==> config.mk <==
export PLATFORM = ihp-sg13g2
export DESIGN_NAME = blackjack_hand_flat
export DESIGN_NICKNAME = d
export VERILOG_FILES = /design/src/rtl/blackjack_hand_pkg.sv /design/src/rtl/blackjack_hand_if.sv /design/src/rtl/blackjack_hand_bin2dec_2digit.sv /design/src/rtl/blackjack_hand.sv /design/src/flat_wrapper.sv
export SDC_FILE = /design/constraint.sdc
export NUM_CORES = 1
export LEC_CHECK = 0
export BUFFER_PORTS_ARGS = -buffer_cell sg13g2_buf_2
export CORE_MARGIN = 35
export CORE_UTILIZATION = 35
export DETAILED_ROUTE_END_ITERATION = 10
export GPL_TIMING_DRIVEN = 0
export PLACE_DENSITY = 0.6
export SYNTH_ARGS = -nofsm -noshare
export SYNTH_HDL_FRONTEND = slang
export SYNTH_SLANG_ARGS = --single-unit
export TNS_END_PERCENT = 50
==> constraint.sdc <==
create_clock -name clk -period 4.1 [get_ports clk]
set_clock_uncertainty 0.1 [all_clocks]
set_input_delay 0.82 -clock clk [delete_from_list [all_inputs] [get_ports clk]]
set_output_delay 0.82 -clock clk [all_outputs]
set_load 0.05 [all_outputs]
==> src/rtl/blackjack_hand_pkg.sv <==
// Shared types and constants for the blackjack hand scorer.
// Holds the FSM states, display glyph codes and card values.
package blackjack_hand_pkg;

    typedef enum logic [2:0] {
        IDLE,
        PLAY,
        ADJ,
        BUST,
        BJ,
        STOOD
    } state_t;

    localparam logic [3:0] BLANK     = 4'd15;
    localparam logic [3:0] GLY_BUST  = 4'd10;
    localparam logic [3:0] GLY_BJ    = 4'd11;
    localparam logic [3:0] GLY_STAND = 4'd12;
    localparam logic [3:0] GLY_FULL  = 4'd13;

    localparam logic [5:0] ACE_VAL  = 6'd11;
    localparam logic [5:0] FACE_VAL = 6'd10;
    localparam logic [5:0] SOFT_ADJ = 6'd10;

    function automatic logic [5:0] card_value(input logic [3:0] r);
        if (r == 4'd1)
            return ACE_VAL;
        else if (r >= 4'd11)
            return FACE_VAL;
        else
            return {2'b00, r};
    endfunction

endpackage

==> src/rtl/blackjack_hand_if.sv <==
// Card offer handshake between the dealer side and the hand scorer.
// The dealer drives valid/rank; the scorer answers with ready.
interface blackjack_hand_if;

    logic       card_valid;
    logic [3:0] card_rank;
    logic       card_ready;

    modport master (
        output card_valid,
        output card_rank,
        input  card_ready
    );

    modport slave (
        input  card_valid,
        input  card_rank,
        output card_ready
    );

endinterface

==> src/rtl/blackjack_hand_bin2dec_2digit.sv <==
// Binary (0..31) to two decimal digit codes by compare-and-subtract.
// Optionally blanks a leading zero tens digit.
module bin2dec_2digit
    import blackjack_hand_pkg::*;
(
    input  logic [4:0] bin,
    input  logic       blank_lead,
    output logic [3:0] tens,
    output logic [3:0] ones
);

    logic [4:0] sub;

    always_comb begin
        tens = 4'd0;
        sub  = 5'd0;
        if (bin >= 5'd30) begin
            tens = 4'd3;
            sub  = 5'd30;
        end else if (bin >= 5'd20) begin
            tens = 4'd2;
            sub  = 5'd20;
        end else if (bin >= 5'd10) begin
            tens = 4'd1;
            sub  = 5'd10;
        end
        ones = 4'(bin - sub);
        if (blank_lead && tens == 4'd0)
            tens = BLANK;
    end

endmodule

==> src/rtl/blackjack_hand.sv <==
// Blackjack hand scorer: accepts cards, tracks soft aces,
// and drives registered seven-segment digit codes.
module blackjack_hand
    import blackjack_hand_pkg::*;
#(
    parameter int MAX_CARDS = 9
) (
    input  logic             clk,
    input  logic             rst,
    input  logic             new_hand,
    input  logic             stand,
    blackjack_hand_if.slave  card,
    output logic [3:0]       d0,
    output logic [3:0]       d1,
    output logic [3:0]       d2,
    output logic [3:0]       d3,
    output logic [3:0]       d4,
    output logic [3:0]       d5,
    output logic [4:0]       total,
    output logic             err
);

    localparam logic [3:0] MAXC = 4'(MAX_CARDS);

    state_t     state, state_n;
    logic [5:0] acc, acc_n;
    logic [3:0] count, count_n;
    logic [3:0] soft_aces, soft_n;
    logic [3:0] last_rank, last_n;
    logic       err_n;
    logic       accept, legal;
    logic [3:0] status;
    logic [3:0] tot_t, tot_o, rk_t, rk_o;

    assign card.card_ready = (state == PLAY) && (count < MAXC);
    // stand and new_hand both outrank a card offered in the same cycle
    assign accept = card.card_valid && card.card_ready
                    && !stand && !new_hand;
    assign legal  = (card.card_rank >= 4'd1)
                    && (card.card_rank <= 4'd13);
    assign total  = (acc > 6'd31) ? 5'd31 : acc[4:0];

    always_ff @(posedge clk or posedge rst) begin
        if (rst) begin
            state     <= IDLE;
            acc       <= '0;
            count     <= '0;
            soft_aces <= '0;
            last_rank <= '0;
            err       <= 1'b0;
        end else begin
            state     <= state_n;
            acc       <= acc_n;
            count     <= count_n;
            soft_aces <= soft_n;
            last_rank <= last_n;
            err       <= err_n;
        end
    end

    always_comb begin
        state_n = state;
        acc_n   = acc;
        count_n = count;
        soft_n  = soft_aces;
        last_n  = last_rank;
        err_n   = err;
        unique case (state)
            PLAY: begin
                if (stand) begin
                    state_n = STOOD;
                end else if (accept && legal) begin
                    acc_n   = acc + card_value(card.card_rank);
                    count_n = count + 4'd1;
                    last_n  = card.card_rank;
                    state_n = ADJ;
                    if (card.card_rank == 4'd1)
                        soft_n = soft_aces + 4'd1;
                end else if (accept) begin
                    err_n = 1'b1;
                end
            end
            ADJ: begin
                // one soft ace demoted per cycle until none applies
                if (acc > 6'd21 && soft_aces != 4'd0) begin
                    acc_n  = acc - SOFT_ADJ;
                    soft_n = soft_aces - 4'd1;
                end else if (acc > 6'd21) begin
                    state_n = BUST;
                end else if (acc == 6'd21 && count == 4'd2) begin
                    state_n = BJ;
                end else begin
                    state_n = PLAY;
                end
            end
            default: ;
        endcase
        if (new_hand) begin
            state_n = PLAY;
            acc_n   = '0;
            count_n = '0;
            soft_n  = '0;
            last_n  = '0;
            err_n   = 1'b0;
        end
    end

    always_comb begin
        status = BLANK;
        unique case (state)
            BUST:    status = GLY_BUST;
            BJ:      status = GLY_BJ;
            STOOD:   status = GLY_STAND;
            PLAY:    if (count == MAXC) status = GLY_FULL;
            default: ;
        endcase
    end

    bin2dec_2digit u_tot (
        .bin        (total),
        .blank_lead (1'b1),
        .tens       (tot_t),
        .ones       (tot_o)
    );

    bin2dec_2digit u_rank (
        .bin        ({1'b0, last_rank}),
        .blank_lead (1'b1),
        .tens       (rk_t),
        .ones       (rk_o)
    );

    always_ff @(posedge clk or posedge rst) begin
        if (rst) begin
            d0 <= BLANK;
            d1 <= BLANK;
            d2 <= BLANK;
            d3 <= BLANK;
            d4 <= BLANK;
            d5 <= BLANK;
        end else begin
            d0 <= tot_o;
            d1 <= tot_t;
            d2 <= (count == 4'd0) ? BLANK : rk_o;
            d3 <= (count == 4'd0) ? BLANK : rk_t;
            d4 <= count;
            d5 <= status;
        end
    end

endmodule

==> src/flat_wrapper.sv <==
// flat-port wrapper written by rule: the top's interface ports become plain ports
module blackjack_hand_flat import blackjack_hand_pkg::*;
#(
    parameter int MAX_CARDS = 9
)
  (clk, rst, new_hand, stand, d0, d1, d2, d3, d4, d5, total, err, card_card_valid, card_card_rank, card_card_ready);
  blackjack_hand_if card_i ();
  input  logic clk;
  input  logic rst;
  input  logic new_hand;
  input  logic stand;
  output logic [3:0] d0;
  output logic [3:0] d1;
  output logic [3:0] d2;
  output logic [3:0] d3;
  output logic [3:0] d4;
  output logic [3:0] d5;
  output logic [4:0] total;
  output logic err;
  input wire logic [$bits(card_i.card_valid)-1:0] card_card_valid;
  input wire logic [$bits(card_i.card_rank)-1:0] card_card_rank;
  output wire logic [$bits(card_i.card_ready)-1:0] card_card_ready;
  assign card_i.card_valid = card_card_valid;
  assign card_i.card_rank = card_card_rank;
  assign card_card_ready = card_i.card_ready;
  blackjack_hand #(.MAX_CARDS(MAX_CARDS)) u_core (.clk(clk), .rst(rst), .new_hand(new_hand), .stand(stand), .card(card_i), .d0(d0), .d1(d1), .d2(d2), .d3(d3), .d4(d4), .d5(d5), .total(total), .err(err));
endmodule
# Word level (Yosys, flattened, before mapping)
# Index checks and enable logic that the tools add are counted.
[word_totals]
wordCells = 126
ram_bits = 0
regBits = 46
in_bits = 9
mem_bits_ro = 0
latch_bits = 0
mem_count = 0
[op_classes]
shift = 0
add_sub_neg = 7
order_cmp = 12
n_div = 0
multipliers = 0
bitwise = 0
eq_ne = 17
n_reduce_logical = 23
n_mux = 55
[op_table]
columns = ["operator", "count"]
rows = [
  ["4-bit two-way mux", 24],
  ["6-bit two-way mux", 8],
  ["3-bit two-way mux", 6],
  ["4-bit one-hot mux with 4 select lines", 1],
  ["6-bit by 5-bit greater-than comparator with 1-bit output, second input constant", 2],
  ["4-bit zero test", 3],
  ["3-bit inequality test, second input constant", 4],
  ["6-bit one-hot mux with 2 select lines", 1],
  ["4-bit by 5-bit >= comparator with 1-bit output, second input constant", 2],
  ["5-bit >= comparator, second input constant", 2],
  ["2-bit two-way mux", 5],
  ["4-bit by 1-bit adder with 4-bit output, second input constant", 2],
  ["4-bit >= comparator, second input constant", 2],
  ["1-bit logical AND", 8],
  ["4-bit one-hot mux with 2 select lines", 1],
  ["4-bit AND reduction", 2],
  ["4-bit subtractor", 2],
  ["1-bit two-way mux", 7],
  ["6-bit adder", 1],
  ["3-bit by 2-bit == test with 1-bit output, second input constant", 2],
  ["3-bit == test, second input constant", 2],
  ["6-bit by 5-bit == test with 1-bit output, second input constant", 1],
  ["3-bit one-hot mux with 2 select lines", 1],
  ["3-bit AND reduction", 2],
  ["19 further kinds", 23],
]

# Logic depth before layout (Yosys ltp)
[logic_depth]
word_depth = 14
mapped_depth = 8
ltp_nobuf = 6

# Hierarchy
# A second synthesis with hierarchy kept.
[unflattened]
cells_unflattened = 325
area_unflattened_um2 = 4795.3
[modules_own_cells]
columns = ["module", "seq_area_each_um2", "area_per_inst_um2", "n_inst", "cells_each"]
rows = [
  ["blackjack_hand", 2204.5, 4330.8, 1, 279],
  ["bin2dec_2digit (u_core.u_rank)", 0.0, 237.7, 1, 24],
  ["bin2dec_2digit (u_core.u_tot)", 0.0, 226.8, 1, 22],
]

# Worst setup path before layout
# No wires, ideal clock.
[synth_path]
kind = "in2reg"
startpoint = "input card_card_rank[1]"
endpoint = "register u_core.acc[5]"
arrival_ps = 1659
cell_stages = 7
slack_ps = 2220
path_buffers = 1
cell_sequence = "buf_4 nand2b_1 and4_1 or4_1 a22oi_1 mux2_1 nand2b_1"
[synth_between]
elab_chain_len = 11
elab_cells_between_ends = 18
classes_between = "add/sub (1); order compare (3); eq/ne (2); mux (9); reduce/logical (3)"
[synth_lines]
columns = ["item", "line_no", "rtl"]
rows = [
  ["start: declaration", "flat_wrapper.sv:21", "input wire logic [$bits(card_i.card_rank)-1:0] card_card_rank;"],
  ["4-bit >= comparator", "blackjack_hand_pkg.sv:27", "else if (r >= 4'd11)"],
  ["4-bit two-way mux", "blackjack_hand_pkg.sv:27", ""],
  ["6-bit two-way mux", "blackjack_hand_pkg.sv:25", "if (r == 4'd1)"],
  ["6-bit two-way mux", "blackjack_hand.sv:72", "end else if (accept && legal) begin"],
  ["6-bit two-way mux", "blackjack_hand.sv:70", "if (stand) begin"],
  ["6-bit two-way mux", "blackjack_hand.sv:68", "unique case (state)"],
  ["6-bit adder", "blackjack_hand.sv:73", "acc_n = acc + card_value(card.card_rank);"],
  ["6-bit two-way mux", "blackjack_hand.sv:72", ""],
  ["6-bit two-way mux", "blackjack_hand.sv:70", ""],
  ["6-bit one-hot mux with 2 select lines", "blackjack_hand.sv:68", ""],
  ["6-bit two-way mux", "blackjack_hand.sv:98", "if (new_hand) begin"],
  ["end signal: assignment", "blackjack_hand.sv:53", "acc <= acc_n;"],
  ["end: declaration", "blackjack_hand.sv:26", "logic [5:0] acc, acc_n;"],
]
# Parallel ways exist; a longest one is shown, timed or not. The select of a mux whose other input is x is not followed.
# A chain may end at the register's enable or synchronous reset.

# Worst setup path after layout
[layout_path]
startpoint = "input card_card_rank[3]"
endpoint = "register u_core.acc[5]"
# The elaborated chain is that of the path after synthesis.

==> flow_metrics.tcl <==
set metrics [dict create \
    status "complete, no violations" \
    tap_cells 0 \
    cts_inserted_buffers 9 \
    htree_num_levels 3 \
    fin_crit_ps 2010 \
    antenna_cells 0 \
    hold_violations 0 \
    vdd_drop_max_uv 1710 \
    switching_share 0.216 \
    netlist.area_leader.share 0.459 \
    wl_per_cell_um 25.4 \
    min_path_type "flop to flop" \
    final_util 0.427 \
    fin_cells 366 \
    die_x_um 182 \
    synth_area_um2 4380 \
    place.gp.congestion 0.503 \
    clock_path_buffers 2 \
    critPathMaxFanout 8 \
    ys_seq_elements 41 \
    wl_metal3_um 3980 \
    finalMaxSlewViolations 0 \
    die_h_um 182 \
    layout-drive-gt1-share 0.164 \
    grtUsageTotal 0.0388 \
    wl_metal2_um 5190 \
    setup_viol 0 \
    area_delta_synth_final_pct 15.0 \
    ant_nets 0 \
    antenna_found_initial 0 \
    grt_pass1_wl_um 14600 \
    cts_sinks 41 \
    io_pins 40 \
    grt-ovfl-total 0 \
    rows 28 \
    drv_fanout 0 \
    dieArea_um2 33100 \
    seq_power_share 0.643 \
    drt-initial-drc-count 104 \
    powerDensity_nw_per_um2 175 \
    cts_hold_buf 0 \
    io_buffers 36 \
    cts_resized 0 \
    fin_tns_setup_ps 0 \
    startpoint "card_card_rank[3]" \
    avgSynthCellArea_um2 15.0 \
    fin_nets 370 \
    drc 0 \
    p_total_mw 0.882 \
    drt-total-wl_um 9300 \
    start_kind "input port" \
    worstSetupPathType "input port to flop" \
    cp.arrival_ps 2030 \
    power_switching_mw 0.191 \
    placedCellCount 350 \
    synth_warnings 1 \
    yosysTopAreaCell "dfrbpq_1" \
    cts_tree "built" \
    relSlewSlack 0.877 \
    p_leak_nw 437 \
    intPower_mw 0.691 \
    insertion_delay_ps 230 \
    worstHoldStart "u_core.last_rank[0]$_DFFE_PP0P_" \
    clk_pin_slew_ps 50 \
    synthCells 292 \
    r2r-start "u_core.acc[1]$_DFFE_PP0P_" \
    initial_utilization 0.372 \
    fin_crit_sh 0.489 \
    required_ps 4120 \
    p_clk_frac 0.207 \
    postCtsSetupBuffers 0 \
    ys_types 35 \
    num_vias 2098 \
    timing.hold.ws_ps 157 \
    grt_max_degree 9 \
    crit_path_end_kind "flop" \
    yosysSeqAreaShare 0.459 \
    combPwrFrac 0.150 \
    final_common_cell "inv_1" \
    tightest_slew_ps 309 \
    maxCapViolCount 0 \
    first_global_vias 2149 \
    synth.top_cells.by_area "dfrbpq_1, inv_1, nor2_1" \
    layout_common_cells "inv_1, dfrbpq_1, buf_2" \
    cts-root-buf "buf_4" \
    dp_hpwl_um 7330 \
    rsz0062_at_grt "no" \
    metal4_wirelength_um 132 \
    max_freq_mhz 498 \
    vias_per_cell 5.73 \
    firstDrtPassIters 4 \
    core_um2 11800 \
]
[final cells by class]
| cell class | count | area, um2 |
|---|---|---|
| Tie cell | 2 | 14.5 |
| Multi-Input combinational cell | 191 | 1930 |
| Buffer | 21 | 225 |
| Clock buffer | 9 | 131 |
| Timing Repair Buffer | 57 | 479 |
| Fill cell | 763 | 6750 |
| Inverter | 38 | 207 |
| Sequential cell | 41 | 2010 |
| Clock inverter | 7 | 38.1 |
[state kept, by name, summed over array words and instances, names as in the netlist]
name,flops
u_core.err,1
u_core.d4,4
u_core.acc,6
u_core.d3,1
u_core.d1,3
u_core.state,3
u_core.d5,3
u_core.soft_aces,4
u_core.d2,4
u_core.last_rank,4
u_core.d0,4
u_core.count,4
[stage by stage]
| stage | cell area, um2 | worst slack, ps |
|---|---|---|
| global route | 5030 | 2020 |
| floorplan | 4390 | 2220 |
| CTS | 5030 | 2120 |
| detailed placement | 4870 | 1850 |
| finish | 5030 | 2090 |
| global placement | 4710 | 1890 |
[cell usage after synthesis, drive strengths merged]
cell	number
a21o	3
a21oi	19
a221oi	5
a22oi	6
and2	6
and3	1
and4	2
buf	21
dfrbpq	41
inv	38
mux2	9
nand2	11
nand2b	15
nand3	9
nand3b	3
nand4	4
nor2	29
nor2b	15
nor3	13
nor4	5
o21ai	18
or2	8
or3	3
or4	1
tiehi	1
xnor2	5
xor2	1
[critical path, stage by stage]
cell,delay (ps)
buf_2,60
buf_4,90
buf_1,150
or2_1,150
a221oi_1,90
or4_1,240
a22oi_1,150
mux2_1,200
nand2b_1,80
[cells by family (layout without fill, tap and decap cells)]
family	count (synthesis)	count (layout)	synth area share
AND/OR/NAND/NOR	125	125	0.267
AO/OA/AOI/OAI	51	51	0.117
multiplexers	9	9	0.0373
buffers and inverters	59	132	0.0986
XOR/XNOR	6	6	0.0199
other	1	2	0.00166
flip-flops	41	41	0.459
[metal layers]
metal,up-vias,share of wire,global-route usage
Metal1,1138,-,-
Metal2,938,0.56,0.0977
Metal3,22,0.43,0.0600
Metal4,0,0.014,0.00131
Metal5,-,0,0
[power by group through the flow]
stage | clock (mW) | combinational [mW] | sequential, mW
floorplan | 0 | 0.0954 | 0.573
global placement | 0 | 0.127 | 0.574
detailed placement | 0 | 0.133 | 0.574
CTS | 0.190 | 0.134 | 0.567
global route | 0.204 | 0.144 | 0.569
finish | 0.183 | 0.132 | 0.568
[worst paths after layout]
check	endpoint	slack, ps	depth (start not counted)
hold reg to reg	u_core.d2[0]$_DFF_PP1_	160	1
hold / removal	u_core.d2[0]$_DFF_PP1_	160	1
setup / recovery	u_core.acc[5]$_DFFE_PP0P_	2090	9
setup reg to reg	u_core.soft_aces[2]$_DFFE_PP0P_	2490	8
max in group asynchronous	u_core.last_rank[2]$_DFFE_PP0P_	2560	5
min in group asynchronous	u_core.acc[1]$_DFFE_PP0P_	1050	4
(Power assumes the default switching activity.)
